==> src/rtl/tick_replay_ctrl.sv <==
// Replay sequencer for the tick ROM: windowed, paced address issue with optional looping,
// read-valid alignment into the TLU and saturating buy/sell run statistics.
module tick_replay_ctrl #(
    parameter int ADDR_WIDTH  = 16,
    parameter int DATA_WIDTH  = 8,
    parameter int ROM_LATENCY = 1,
    parameter int GAP_WIDTH   = 8,
    parameter int CNT_WIDTH   = 16
) (
    input  logic                  clk,
    input  logic                  rst,
    input  logic                  start,
    input  logic                  stop,
    input  logic [ADDR_WIDTH-1:0] cfg_start_addr,
    input  logic [ADDR_WIDTH-1:0] cfg_end_addr,
    input  logic [GAP_WIDTH-1:0]  cfg_gap,
    input  logic                  cfg_loop,
    output logic [ADDR_WIDTH-1:0] rom_addr,
    output logic                  rom_en,
    input  logic [DATA_WIDTH-1:0] rom_data,
    output logic [DATA_WIDTH-1:0] tlu_data,
    output logic                  tlu_valid,
    input  logic                  buy_signal,
    input  logic                  sell_signal,
    output logic                  busy,
    output logic                  done,
    output logic                  cfg_err,
    output logic [CNT_WIDTH-1:0]  buy_count,
    output logic [CNT_WIDTH-1:0]  sell_count
);

    localparam logic [1:0] ST_IDLE  = 2'd0;
    localparam logic [1:0] ST_RUN   = 2'd1;
    localparam logic [1:0] ST_DRAIN = 2'd2;

    logic [1:0]             state_q, state_d;
    logic [ADDR_WIDTH-1:0]  start_addr_q, start_addr_d;
    logic [ADDR_WIDTH-1:0]  end_addr_q, end_addr_d;
    logic [GAP_WIDTH-1:0]   gap_cfg_q, gap_cfg_d;
    logic                   loop_q, loop_d;
    logic [ADDR_WIDTH-1:0]  addr_q, addr_d;
    logic [GAP_WIDTH-1:0]   gap_cnt_q, gap_cnt_d;
    logic [ROM_LATENCY-1:0] pipe_q, pipe_d;
    logic [DATA_WIDTH-1:0]  tlu_data_q, tlu_data_d;
    logic                   tlu_valid_q, tlu_valid_d;
    logic [CNT_WIDTH-1:0]   buy_q, buy_d;
    logic [CNT_WIDTH-1:0]   sell_q, sell_d;
    logic                   cfg_err_q, cfg_err_d;

    logic issue;
    logic rom_tail;
    logic drain_empty;

    // A stop in the same cycle as a due issue suppresses that issue.
    assign issue       = (state_q == ST_RUN) && (gap_cnt_q == '0) && !stop;
    assign rom_tail    = pipe_q[ROM_LATENCY-1];
    // Leave DRAIN only once the last read's tlu_valid cycle has fully passed.
    assign drain_empty = (pipe_q == '0) && !tlu_valid_q;

    assign rom_addr   = addr_q;
    assign rom_en     = issue;
    assign tlu_data   = tlu_data_q;
    assign tlu_valid  = tlu_valid_q;
    assign busy       = (state_q != ST_IDLE);
    assign done       = (state_q == ST_DRAIN) && drain_empty;
    assign cfg_err    = cfg_err_q;
    assign buy_count  = buy_q;
    assign sell_count = sell_q;

    always_comb begin
        state_d      = state_q;
        start_addr_d = start_addr_q;
        end_addr_d   = end_addr_q;
        gap_cfg_d    = gap_cfg_q;
        loop_d       = loop_q;
        addr_d       = addr_q;
        gap_cnt_d    = gap_cnt_q;
        buy_d        = buy_q;
        sell_d       = sell_q;
        cfg_err_d    = 1'b0;

        pipe_d[0] = issue;
        for (int i = 1; i < ROM_LATENCY; i++) begin
            pipe_d[i] = pipe_q[i-1];
        end
        tlu_valid_d = rom_tail;
        tlu_data_d  = rom_tail ? rom_data : tlu_data_q;

        case (state_q)
            ST_IDLE: begin
                if (start && !stop) begin
                    if (cfg_start_addr > cfg_end_addr) begin
                        cfg_err_d = 1'b1;
                    end else begin
                        start_addr_d = cfg_start_addr;
                        end_addr_d   = cfg_end_addr;
                        gap_cfg_d    = cfg_gap;
                        loop_d       = cfg_loop;
                        addr_d       = cfg_start_addr;
                        gap_cnt_d    = '0;
                        buy_d        = '0;
                        sell_d       = '0;
                        state_d      = ST_RUN;
                    end
                end
            end
            ST_RUN: begin
                if (stop) begin
                    state_d = ST_DRAIN;
                end else if (gap_cnt_q == '0) begin
                    gap_cnt_d = gap_cfg_q;
                    if (addr_q == end_addr_q) begin
                        if (loop_q) begin
                            addr_d = start_addr_q;
                        end else begin
                            state_d = ST_DRAIN;
                        end
                    end else begin
                        addr_d = addr_q + ADDR_WIDTH'(1);
                    end
                end else begin
                    gap_cnt_d = gap_cnt_q - GAP_WIDTH'(1);
                end
            end
            ST_DRAIN: begin
                if (drain_empty) begin
                    state_d = ST_IDLE;
                end
            end
            default: state_d = ST_IDLE;
        endcase

        // Counting covers the done cycle too, since the state is still DRAIN then.
        if (state_q != ST_IDLE) begin
            if (buy_signal && (buy_q != '1)) begin
                buy_d = buy_q + CNT_WIDTH'(1);
            end
            if (sell_signal && (sell_q != '1)) begin
                sell_d = sell_q + CNT_WIDTH'(1);
            end
        end
    end

    always_ff @(posedge clk or posedge rst) begin
        if (rst) begin
            state_q      <= ST_IDLE;
            start_addr_q <= '0;
            end_addr_q   <= '0;
            gap_cfg_q    <= '0;
            loop_q       <= 1'b0;
            addr_q       <= '0;
            gap_cnt_q    <= '0;
            pipe_q       <= '0;
            tlu_data_q   <= '0;
            tlu_valid_q  <= 1'b0;
            buy_q        <= '0;
            sell_q       <= '0;
            cfg_err_q    <= 1'b0;
        end else begin
            state_q      <= state_d;
            start_addr_q <= start_addr_d;
            end_addr_q   <= end_addr_d;
            gap_cfg_q    <= gap_cfg_d;
            loop_q       <= loop_d;
            addr_q       <= addr_d;
            gap_cnt_q    <= gap_cnt_d;
            pipe_q       <= pipe_d;
            tlu_data_q   <= tlu_data_d;
            tlu_valid_q  <= tlu_valid_d;
            buy_q        <= buy_d;
            sell_q       <= sell_d;
            cfg_err_q    <= cfg_err_d;
        end
    end

endmodule

==> config.mk <==
export PLATFORM = asap7
export DESIGN_NAME = tick_replay_ctrl
export DESIGN_NICKNAME = d
export VERILOG_FILES = /design/src/rtl/tick_replay_ctrl.sv
export SDC_FILE = /design/constraint.sdc
export NUM_CORES = 1
export LEC_CHECK = 0
export ABC_AREA = 1
export BUFFER_PORTS_ARGS = -buffer_cell BUFx2_ASAP7_75t_R
export CORE_MARGIN = 1
export CORE_UTILIZATION = 59
export CORNER = BC
export CTS_CLUSTER_SIZE = 20
export DETAILED_ROUTE_END_ITERATION = 6
export GPL_TIMING_DRIVEN = 0
export PLACE_DENSITY = 0.91
export SYNTH_ARGS = -nofsm -noshare
export SYNTH_HDL_FRONTEND = slang
export SYNTH_SLANG_ARGS = --single-unit
==> constraint.sdc <==
# times in ps, capacitances in fF
create_clock -name clk -period 270 [get_ports clk]
set_input_delay 13.5 -clock clk [delete_from_list [all_inputs] [get_ports clk]]
set_output_delay 13.5 -clock clk [all_outputs]
set_load 2 [all_outputs]
==> results of run 1 <==
## per-layer routing
metal | vias to the layer above | routed length (um) | global-route usage [%] | share of wire [%]
M3 | 597 | 1160 | 25.1 | 52
M2 | 4321 | 705 | 26.2 | 32
M6 | 0 | 0 | 0 | 0
M4 | 69 | 295 | 3.02 | 13
M5 | 0 | 69 | 3.25 | 3.1
M1 | 2986 | - | - | -
M7 | - | 0 | 0 | 0
## synthesized netlist by cell type (15+ instances only)
master / count
AND2x2: 15
AO21x1: 51
AOI21x1: 19
DFFASRHQNx1: 110
INVx1: 105
NAND2x1: 80
NAND2x2: 18
NOR2x1: 65
OA21x2: 47
OAI21x1: 46
OAI22x1: 24
XNOR2x2: 19
XOR2x2: 32
## sequential cells by signal, indices dropped and copies added (netlist names), 2 cells and up
name          cells
buy_count        16
end_addr_q       16
gap_cfg_q         8
gap_cnt_q         8
rom_addr         16
sell_count       16
start_addr_q     16
state_q           2
tlu_data          8
## power by group
part	switching (W)	internal, W
Sequential	0.000222	0.000868
Clock	0.000210	0.000153
Combinational	0.000875	0.000960
Total	0.00131	0.00198
## final cells by class
| class | count | area (um2) |
|---|---|---|
| clock buffer | 13 | 1.57 |
| inverter | 116 | 5.29 |
| tie | 110 | 4.81 |
| multi-input combinational | 480 | 53.3 |
| fill | 751 | 37.8 |
| sequential | 110 | 41.7 |
| tap | 96 | 2.80 |
| timing repair buffer | 265 | 19.9 |
| buffer | 27 | 3.30 |
| clock inverter | 3 | 0.306 |
## timing repair
action                                 in CTS  in global routing
endpoints found under the hold margin     127                  8
gates resized for setup                     0                  0
hold buffers                              126                  4
setup buffers                               1                 18
pin swaps                                   0                  1
setup endpoints to repair                   8                 30
## cells by family (layout without fill, tap and decap cells)
| group | after synthesis | after routing | synth area share [%] |
|---|---|---|---|
| adder cells (fa/ha/maj) | 2 | 2 | 0.253 |
| AND/OR/NAND/NOR | 229 | 229 | 22.1 |
| AO/OA/AOI/OAI | 195 | 195 | 20.7 |
| other | 1 | 110 | 0.0422 |
| flip-flops | 110 | 110 | 40.2 |
| buffers and inverters | 143 | 424 | 8.26 |
| XOR/XNOR | 54 | 54 | 8.40 |
## worst max path at each step
stage	start	to	slack, ps
global route	sell_count[1]	sell_count[6]	-0.2
global placement	rst	end_addr_q[12]	-15
CTS	gap_cnt_q[1]	rom_addr[6]	2
finish	rom_addr[3]	rom_addr[4]	7
detailed placement	gap_cnt_q[0]	rom_addr[6]	0.9
floorplan	gap_cnt_q[0]	rom_addr[7]	19
## tightest hold or removal path, stage by stage
cell	delay, ps
BUFx2	10
BUFx2	15
BUFx2	14
OA21x2	16
## stage by stage
step | total power, W | hold slack, ps | setup TNS [ps] | utilization (%) | cell area, um2
floorplan | 0.00247 | 15.8 | 0 | - | 108
global placement | 0.00273 | 27.4 | -1142 | 70.0 | 120
detailed placement | 0.00275 | 27.6 | 0 | 70.2 | 120
CTS | 0.00320 | 0.199 | 0 | 76.8 | 131
global route | 0.00340 | 0.227 | -0.407 | 77.9 | 133
finish | 0.00329 | 2.73 | 0 | 77.9 | 133
==> flow_metrics.env, run 1 <==
export IMPL_yosys_area_top_type="DFFASRHQNx1"
export IMPL_synth_ff_type="DFFASRHQNx1"
export IMPL_maxSlewHeadroom_pct=57.5
export IMPL_clkSinkCount=110
export IMPL_crit_cells=9
export IMPL_tightest_slew_ps=136
export IMPL_fin_crit_ps=263
export IMPL_hp_start="cfg_start_addr[15]"
export IMPL_slowest_delay_ps=55
export IMPL_track_usage_pct=11.8
export IMPL_slowest_stage="DFFASRHQNx1"
export IMPL_maxCapViolations=0
export IMPL_grt_max_degree=58
export IMPL_hold_viol=0
export IMPL_die_w_um=15.3
export IMPL_ir_drop_mv=7.44
export IMPL_ant_nets=0
export IMPL_place_gp_congestion=0.580
export IMPL_path_class="reg -> reg"
export IMPL_initial_core_util_pct=60.7
export IMPL_reg2reg_from="rom_addr[3]"
export IMPL_die_area_um2=233
export IMPL_io_pins=116
export IMPL_yosysSeqAreaShare_pct=40.2
export IMPL_dpl_hpwl_mm=1.53
export IMPL_drv_slew=0
export IMPL_clk_path_buf_depth=2
export IMPL_cp_required_ps=311
export IMPL_fin_crit_sh_pct=97.3
export IMPL_ff2ff_path_depth=9
export IMPL_crit_chain="XNOR2x2 > AND3x1 > NAND3x1 > NOR2x2 > INVx1 > BUFx2 > AND3x1 > OAI22x1 > OAI21x1"
export IMPL_final_setup_skew_ps=4.46
export IMPL_path_buf_inv=2
export IMPL_vias=7973
export IMPL_hold_end="start_addr_q[15]"
export IMPL_avgViaCountPerCell=6.54
export IMPL_drt_iter0_markers=181
export IMPL_htreeDepth=3
export IMPL_min_path_cells=4
export IMPL_cts_tree="built"
export IMPL_synth_cells=734
export IMPL_yosys_register_bits=110
export IMPL_cts_inserted_buffers=9
export IMPL_rr_endpoint="rom_addr[4]"
export IMPL_pwr_density_cell_nw_per_um2=24700
export IMPL_async_flop_share_pct=100
export IMPL_path_clk_slew_ps=24
export IMPL_grt_pass1_vias=7416
export IMPL_crit_path_frequent_cell="AND3x1"
export IMPL_power_leakage_nw=71.9
export IMPL_drive_gt1_share_pct=42.3
export IMPL_place_inst=1055
export IMPL_arrival_ps=303
export IMPL_min_path_type="in -> reg"
export IMPL_worstPathMaxFanout=10
export IMPL_grt_first_pass_wirelength_mm=3.52
export IMPL_final_net_count=1174
export IMPL_yosys_cell_types_count=41
export IMPL_synth_top_cell_area_share_pct=40.2
export IMPL_syn_avg_cell_area_um2=0.141
export IMPL_layout_common_cells="BUFx2 (256), DFFASRHQNx1 (110), TIEHIx1 (110)"
export IMPL_drc=0
export IMPL_clk_latency_ps=52
export IMPL_wirelength_mm=2.23
export IMPL_antenna_cells=0
export IMPL_crit_family="simple AND/OR/NAND/NOR gates"
export IMPL_setup_ws_ps=7.28
export IMPL_syn2layout_area_growth_pct=28.4
export IMPL_num_rows=48
export IMPL_finalSetupViolCount=0
export IMPL_final_cells=1220
export IMPL_yosys_warnings=1
export IMPL_root_buffer="BUFx4"
export IMPL_final_common_cell="BUFx2"
export IMPL_critPathLaunchType="register"
export IMPL_port_buffers=115
export IMPL_status="completed"
export IMPL_dieHeight_um=15.3
export IMPL_endpoint_kind="register"
export IMPL_fmax_ghz=3.81
export IMPL_post_place_ws_ps=0.918
export IMPL_core_um2=171
export IMPL_netlist_area_um2=104
export IMPL_avgRoutedWirePerCell_um=1.83
export IMPL_overflow=0
export IMPL_r2r_slack_ps=7
export IMPL_dr_pass1_iters=3
export IMPL_synth_top_cells_by_area="DFFASRHQNx1 (40%), NAND2x1 (6.8%), NOR2x1 (5.5%)"
(Power assumes the default switching activity.)
==> inputs of run 2 (changes only) <==
--- a/config.mk
+++ b/config.mk
@@ -8,12 +8,13 @@
 export ABC_AREA = 1
 export BUFFER_PORTS_ARGS = -buffer_cell BUFx2_ASAP7_75t_R
 export CORE_MARGIN = 1
-export CORE_UTILIZATION = 59
+export CORE_UTILIZATION = 55
 export CORNER = BC
 export CTS_CLUSTER_SIZE = 20
 export DETAILED_ROUTE_END_ITERATION = 6
 export GPL_TIMING_DRIVEN = 0
-export PLACE_DENSITY = 0.91
+export PLACE_DENSITY = 0.86
+export REMOVE_ABC_BUFFERS = 1
 export SYNTH_ARGS = -nofsm -noshare
 export SYNTH_HDL_FRONTEND = slang
 export SYNTH_SLANG_ARGS = --single-unit
==> flow_metrics.env, run 2 (synthesized netlist as in run 1, its figures left out) <==
export IMPL_status="completed"
export IMPL_io_pins=116
export IMPL_antenna_cells=0
export IMPL_postPlaceCellArea_um2=117
export IMPL_num_rows=50
export IMPL_fmax_ghz=3.83
export IMPL_dpl_hpwl_mm=1.37
export IMPL_fin_area_um2=131
export IMPL_power_leakage_nw=69.2
export IMPL_clkSinkCount=110
export IMPL_worstPathMaxFanout=4
export IMPL_avgRoutedWirePerCell_um=1.82
export IMPL_arrival_ps=298
export IMPL_slowest_stage="DFFASRHQNx1"
export IMPL_nFillCells=911
export IMPL_final_common_cell="BUFx2"
export IMPL_path_clk_slew_ps=24
export IMPL_drt_iter0_markers=98
export IMPL_initial_core_util_pct=56.2
export IMPL_maxSlewHeadroom_pct=45.4
export IMPL_clk_path_buf_depth=2
export IMPL_syn2layout_area_growth_pct=26.7
export IMPL_path_class="reg -> reg"
export IMPL_wirelength_mm=2.19
export IMPL_grt_first_pass_wirelength_mm=3.54
export IMPL_final_setup_skew_ps=4.94
export IMPL_die_w_um=15.7
export IMPL_hold_viol=0
export IMPL_track_usage_pct=11.1
export IMPL_cts_inserted_buffers=9
export IMPL_maxCapViolations=0
export IMPL_drive_gt1_share_pct=41.4
export IMPL_cp_required_ps=307
export IMPL_overflow=0
export IMPL_grt_pass1_vias=7372
export IMPL_dr_pass1_iters=4
export IMPL_vias=7755
export IMPL_clk_latency_ps=52
export IMPL_slowest_delay_ps=58
export IMPL_endpoint_kind="register"
export IMPL_fin_setup_tns_ps=0
export IMPL_htreeDepth=3
export IMPL_crit_chain="NOR2x2 > AND2x4 > NAND2x2 > NOR2x2 > NAND2x2 > NOR2x2 > NAND2x2 > NOR2x2 > AO21x2 > BUFx3 > BUFx6f > OAI22x1"
export IMPL_wl_m3_mm=1.14
export IMPL_ir_drop_mv=6.82
export IMPL_crit_path_frequent_cell="NOR2x2"
export IMPL_cts_tree="built"
export IMPL_layout_common_cells="BUFx2 (237), DFFASRHQNx1 (110), TIEHIx1 (110)"
export IMPL_final_net_count=1152
export IMPL_drv_slew=0
export IMPL_tightest_slew_ps=175
export IMPL_fin_crit_ps=261
export IMPL_place_gp_congestion=0.538
export IMPL_wl_m4_um=263
export IMPL_grt_max_degree=53
export IMPL_fin_crit_sh_pct=96.7
export IMPL_finalSetupViolCount=0
export IMPL_drc=0
export IMPL_pwr_density_cell_nw_per_um2=24300
export IMPL_root_buffer="BUFx4"
export IMPL_drt_m2_wl_um=736
export IMPL_die_area_um2=247
export IMPL_min_path_type="in -> reg"
export IMPL_dieHeight_um=15.7
export IMPL_core_um2=184
export IMPL_critPathLaunchType="register"
export IMPL_avgViaCountPerCell=6.45
export IMPL_ant_nets=0
export IMPL_port_buffers=115
-- run 2: cell types whose count changed in the layout (fill, tap and decap cells not counted), sizes merged --
| cell | before | now |
|---|---|---|
| OAI21 | 46 | 47 |
| INV | 119 | 120 |
| NOR2 | 73 | 74 |
| BUF | 305 | 277 |
| NAND2 | 98 | 101 |
-- run 2: stage by stage --
step                hold WS [ps]  std cells  power [W]  util [%]  setup WS (ps)
global route             0.00611       1202    0.00329      71.2         -0.173
CTS                       0.0785       1192    0.00316      70.7           8.47
global placement            27.4       1031    0.00268      63.1           -138
finish                      1.86       1202    0.00318      71.2           8.86
floorplan                   15.8        816    0.00242         -          -78.3
detailed placement          24.1       1033    0.00270      63.5           -140
-- run 2: timing repair --
action,in CTS,in global routing
setup buffers,21,5
endpoints found under the hold margin,112,6
cloned,5,0
pin swaps,6,1
setup endpoints to repair,96,13
hold buffers,117,5
resized for setup,6,1
-- run 2: critical path: cells and delay by family (launching register included) --
kind	cells	cell delay (ps)
compound gates	2	36
simple gates	8	116
buf+inv	2	32
flops	1	58
-- run 2: final cells by class --
type	count	area (um2)	area share (%)
Tie cell	110	4.81	3.67
Sequential cell	110	41.7	31.8
Inverter	116	5.32	4.06
Clock buffer	12	1.50	1.14
Timing Repair Buffer	265	20.7	15.7
Multi-Input combinational cell	485	54.0	41.1
Tap cell	100	2.92	2.22
Clock inverter	4	0.335	0.256
-- run 2: power by group --
| group | leakage (nW) | switching (W) | internal (W) |
|---|---|---|---|
| Clock | 1.46 | 0.000212 | 0.000148 |
| Sequential | 12.3 | 0.000229 | 0.000868 |
| Combinational | 55.4 | 0.000843 | 0.000884 |
| Total | 69.2 | 0.00128 | 0.00190 |
-- run 2: routing by layer --
| metal | GRT usage, % | up-vias | part of all wire (%) |
|---|---|---|---|
| M6 | 0 | 0 | 0 |
| M7 | 0 | - | 0 |
| M2 | 24.1 | 4225 | 34 |
| M3 | 24.0 | 523 | 52 |
| M5 | 2.42 | 0 | 2.5 |
| M1 | - | 2947 | - |
| M4 | 3.31 | 60 | 12 |
-- run 2: path summary, 6_finish.rpt --
| check | start | end | slack, ps | cells after the start |
|---|---|---|---|---|
| setup / recovery | sell_count[0] | sell_count[6] | 9 | 12 |
| hold / removal | cfg_end_addr[13] | end_addr_q[13] | 2 | 4 |
| setup reg to reg | sell_count[0] | sell_count[6] | 9 | 12 |
| hold reg to reg | buy_count[6] | buy_count[6] | 38 | 1 |
| max in group asynchronous | rst | rom_addr[13] | 203 | 6 |
| min in group asynchronous | rst | sell_count[14] | 5 | 5 |
==> inputs of run 3 (changes only) <==
--- a/config.mk
+++ b/config.mk
@@ -8,13 +8,15 @@
 export ABC_AREA = 1
 export BUFFER_PORTS_ARGS = -buffer_cell BUFx2_ASAP7_75t_R
 export CORE_MARGIN = 1
-export CORE_UTILIZATION = 55
+export CORE_UTILIZATION = 30
 export CORNER = BC
 export CTS_CLUSTER_SIZE = 20
 export DETAILED_ROUTE_END_ITERATION = 6
+export GPL_ROUTABILITY_DRIVEN = 0
 export GPL_TIMING_DRIVEN = 0
-export PLACE_DENSITY = 0.86
+export PLACE_DENSITY = 0.57
 export REMOVE_ABC_BUFFERS = 1
+export SKIP_CTS_REPAIR_TIMING = 1
 export SYNTH_ARGS = -nofsm -noshare
 export SYNTH_HDL_FRONTEND = slang
 export SYNTH_SLANG_ARGS = --single-unit
==> flow_metrics.env, run 3 (synthesized netlist as in run 1, its figures left out) <==
export IMPL_status="finished with violations"
export IMPL_failed_checks="negative hold slack"
export IMPL_port_buffers=115
export IMPL_die_w_um=20.6
export IMPL_worstPathMaxFanout=14
export IMPL_min_path_type="in -> async"
export IMPL_dieHeight_um=20.6
export IMPL_grt_first_pass_wirelength_mm=3.26
export IMPL_rr_endpoint="sell_count[4]"
export IMPL_avgViaCountPerCell=5.99
export IMPL_grt_max_degree=86
export IMPL_endpoint_kind="register"
export IMPL_cp_required_ps=320
export IMPL_dpl_hpwl_mm=1.49
export IMPL_fin_crit_sh_pct=97.9
export IMPL_critPathLaunchType="register"
export IMPL_final_core_util_pct=39.8
export IMPL_final_net_count=1191
export IMPL_clk_latency_ps=52
export IMPL_crit_family="simple AND/OR/NAND/NOR gates"
export IMPL_slowest_stage="DFFASRHQNx1"
export IMPL_finalSetupViolCount=0
export IMPL_maxCapViolations=0
export IMPL_die_area_um2=424
export IMPL_reg2reg_from="sell_count[0]"
export IMPL_path_clk_slew_ps=25
export IMPL_hold_slack_ps=-2.38
export IMPL_cp_startpoint="sell_count[0]"
export IMPL_drv_slew=0
export IMPL_drt_iter0_markers=128
export IMPL_tightest_slew_ps=134
export IMPL_num_rows=68
export IMPL_setup_ws_ps=5.54
export IMPL_root_buffer="BUFx4"
export IMPL_ant_nets=0
export IMPL_overflow=0
export IMPL_drt_m2_wl_um=951
export IMPL_layout_common_cells="BUFx2 (251), DFFASRHQNx1 (110), TIEHIx1 (110)"
export IMPL_rsz0062_at_grt="yes"
export IMPL_drc=0
export IMPL_wl_m3_mm=1.08
export IMPL_ir_drop_mv=5.20
export IMPL_io_pins=116
export IMPL_antenna_cells=0
export IMPL_grt_pass1_vias=6428
export IMPL_wl_m4_um=167
export IMPL_clk_path_buf_depth=2
export IMPL_hold_viol=4
export IMPL_post_place_ws_ps=-140
export IMPL_arrival_ps=314
export IMPL_cts_inserted_buffers=9
export IMPL_fin_crit_ps=264
export IMPL_htreeDepth=3
export IMPL_path_buf_inv=1
export IMPL_drive_gt1_share_pct=43.4
export IMPL_syn2layout_area_growth_pct=30.5
export IMPL_ff2ff_path_depth=12
export IMPL_pwr_density_cell_nw_per_um2=24000
export IMPL_seq_area_um2=41.7
export IMPL_crit_chain="NOR2x2 > AND2x4 > NAND2x2 > NOR2x2 > NAND2x2 > NOR2x2 > NAND2x2 > NOR2x2 > AO21x2 > NAND2x2 > BUFx3 > OAI22x1"
export IMPL_cts_tree="built"
export IMPL_track_usage_pct=5.95
export IMPL_r2r_slack_ps=6
export IMPL_crit_cells=12
export IMPL_power_leakage_nw=72.8
export IMPL_dr_pass1_iters=2
export IMPL_vias=7643
export IMPL_avgRoutedWirePerCell_um=1.78
export IMPL_maxSlewHeadroom_pct=58.1
export IMPL_slowest_delay_ps=54
export IMPL_core_um2=340
export IMPL_wirelength_mm=2.27
export IMPL_final_common_cell="BUFx2"
export IMPL_multi_input_area_um2=53.9
export IMPL_initial_core_util_pct=30.5
export IMPL_final_setup_skew_ps=3.81
export IMPL_path_class="reg -> reg"
export IMPL_cp_endpoint="sell_count[4]"
export IMPL_nFillCells=1732
export IMPL_clkSinkCount=110
export IMPL_fmax_ghz=3.78
[run 3: cell types whose count changed in the layout (fill, tap and decap cells not counted), sizes merged]
| cell | previous run | this run |
|---|---|---|
| BUF | 277 | 315 |
| NAND2 | 101 | 100 |
| INV | 120 | 122 |
[run 3: metal layers]
metal  track usage [%]  part of all wire, %
M4                2.24                  7.4
M7                   0                    0
M2                14.1                   42
M5                2.02                  2.9
M3                10.9                   48
M6                   0                    0
[run 3: worst min path at each step]
stage	cells after the start	end	from	slack, ps
after detailed placement	2	tlu_data[3]	rom_data[3]	28
after global placement	2	tlu_data[7]	rom_data[7]	27
after global routing	4	start_addr_q[15]	cfg_start_addr[15]	0.02
final	3	sell_count[11]	rst	-2
after CTS	2	tlu_data[3]	rom_data[3]	-33
after floorplan	1	tlu_data[1]	rom_data[1]	16
[run 3: where the power goes]
part           leakage, nW  internal [W]  total (W)  switching [W]
Clock                 1.17      0.000102   0.000328       0.000225
Sequential            12.3      0.000868    0.00110       0.000236
Combinational         59.3      0.000958    0.00181       0.000853
Total                 72.8       0.00193    0.00324        0.00131
[run 3: area by class of cell]
cell class / count / area share, %
clock buffers: 10 / 0.733
clock inverters: 6 / 0.420
inverters: 116 / 3.93
multi-input cells: 484 / 39.8
flip-flops and latches: 110 / 30.8
well taps: 136 / 2.93
tie cells: 110 / 3.56
repair buffers: 305 / 17.8
[run 3: stage by stage]
step | std cells | power (W) | cell area [um2] | setup TNS [ps]
2_1_floorplan | 816 | 0.00242 | 105 | -2753
3_3_place_gp | 1067 | 0.00271 | 117 | -11986
3_5_place_dp | 1068 | 0.00271 | 118 | -8818
4_1_cts | 1084 | 0.00304 | 119 | -5228
5_1_grt | 1277 | 0.00337 | 135 | -29.2
6_report | 1277 | 0.00324 | 135 | 0
[run 3: tightest hold or removal path, cell delays in order]
cell   delay, ps
BUFx2         10
BUFx2         13
INVx3         42
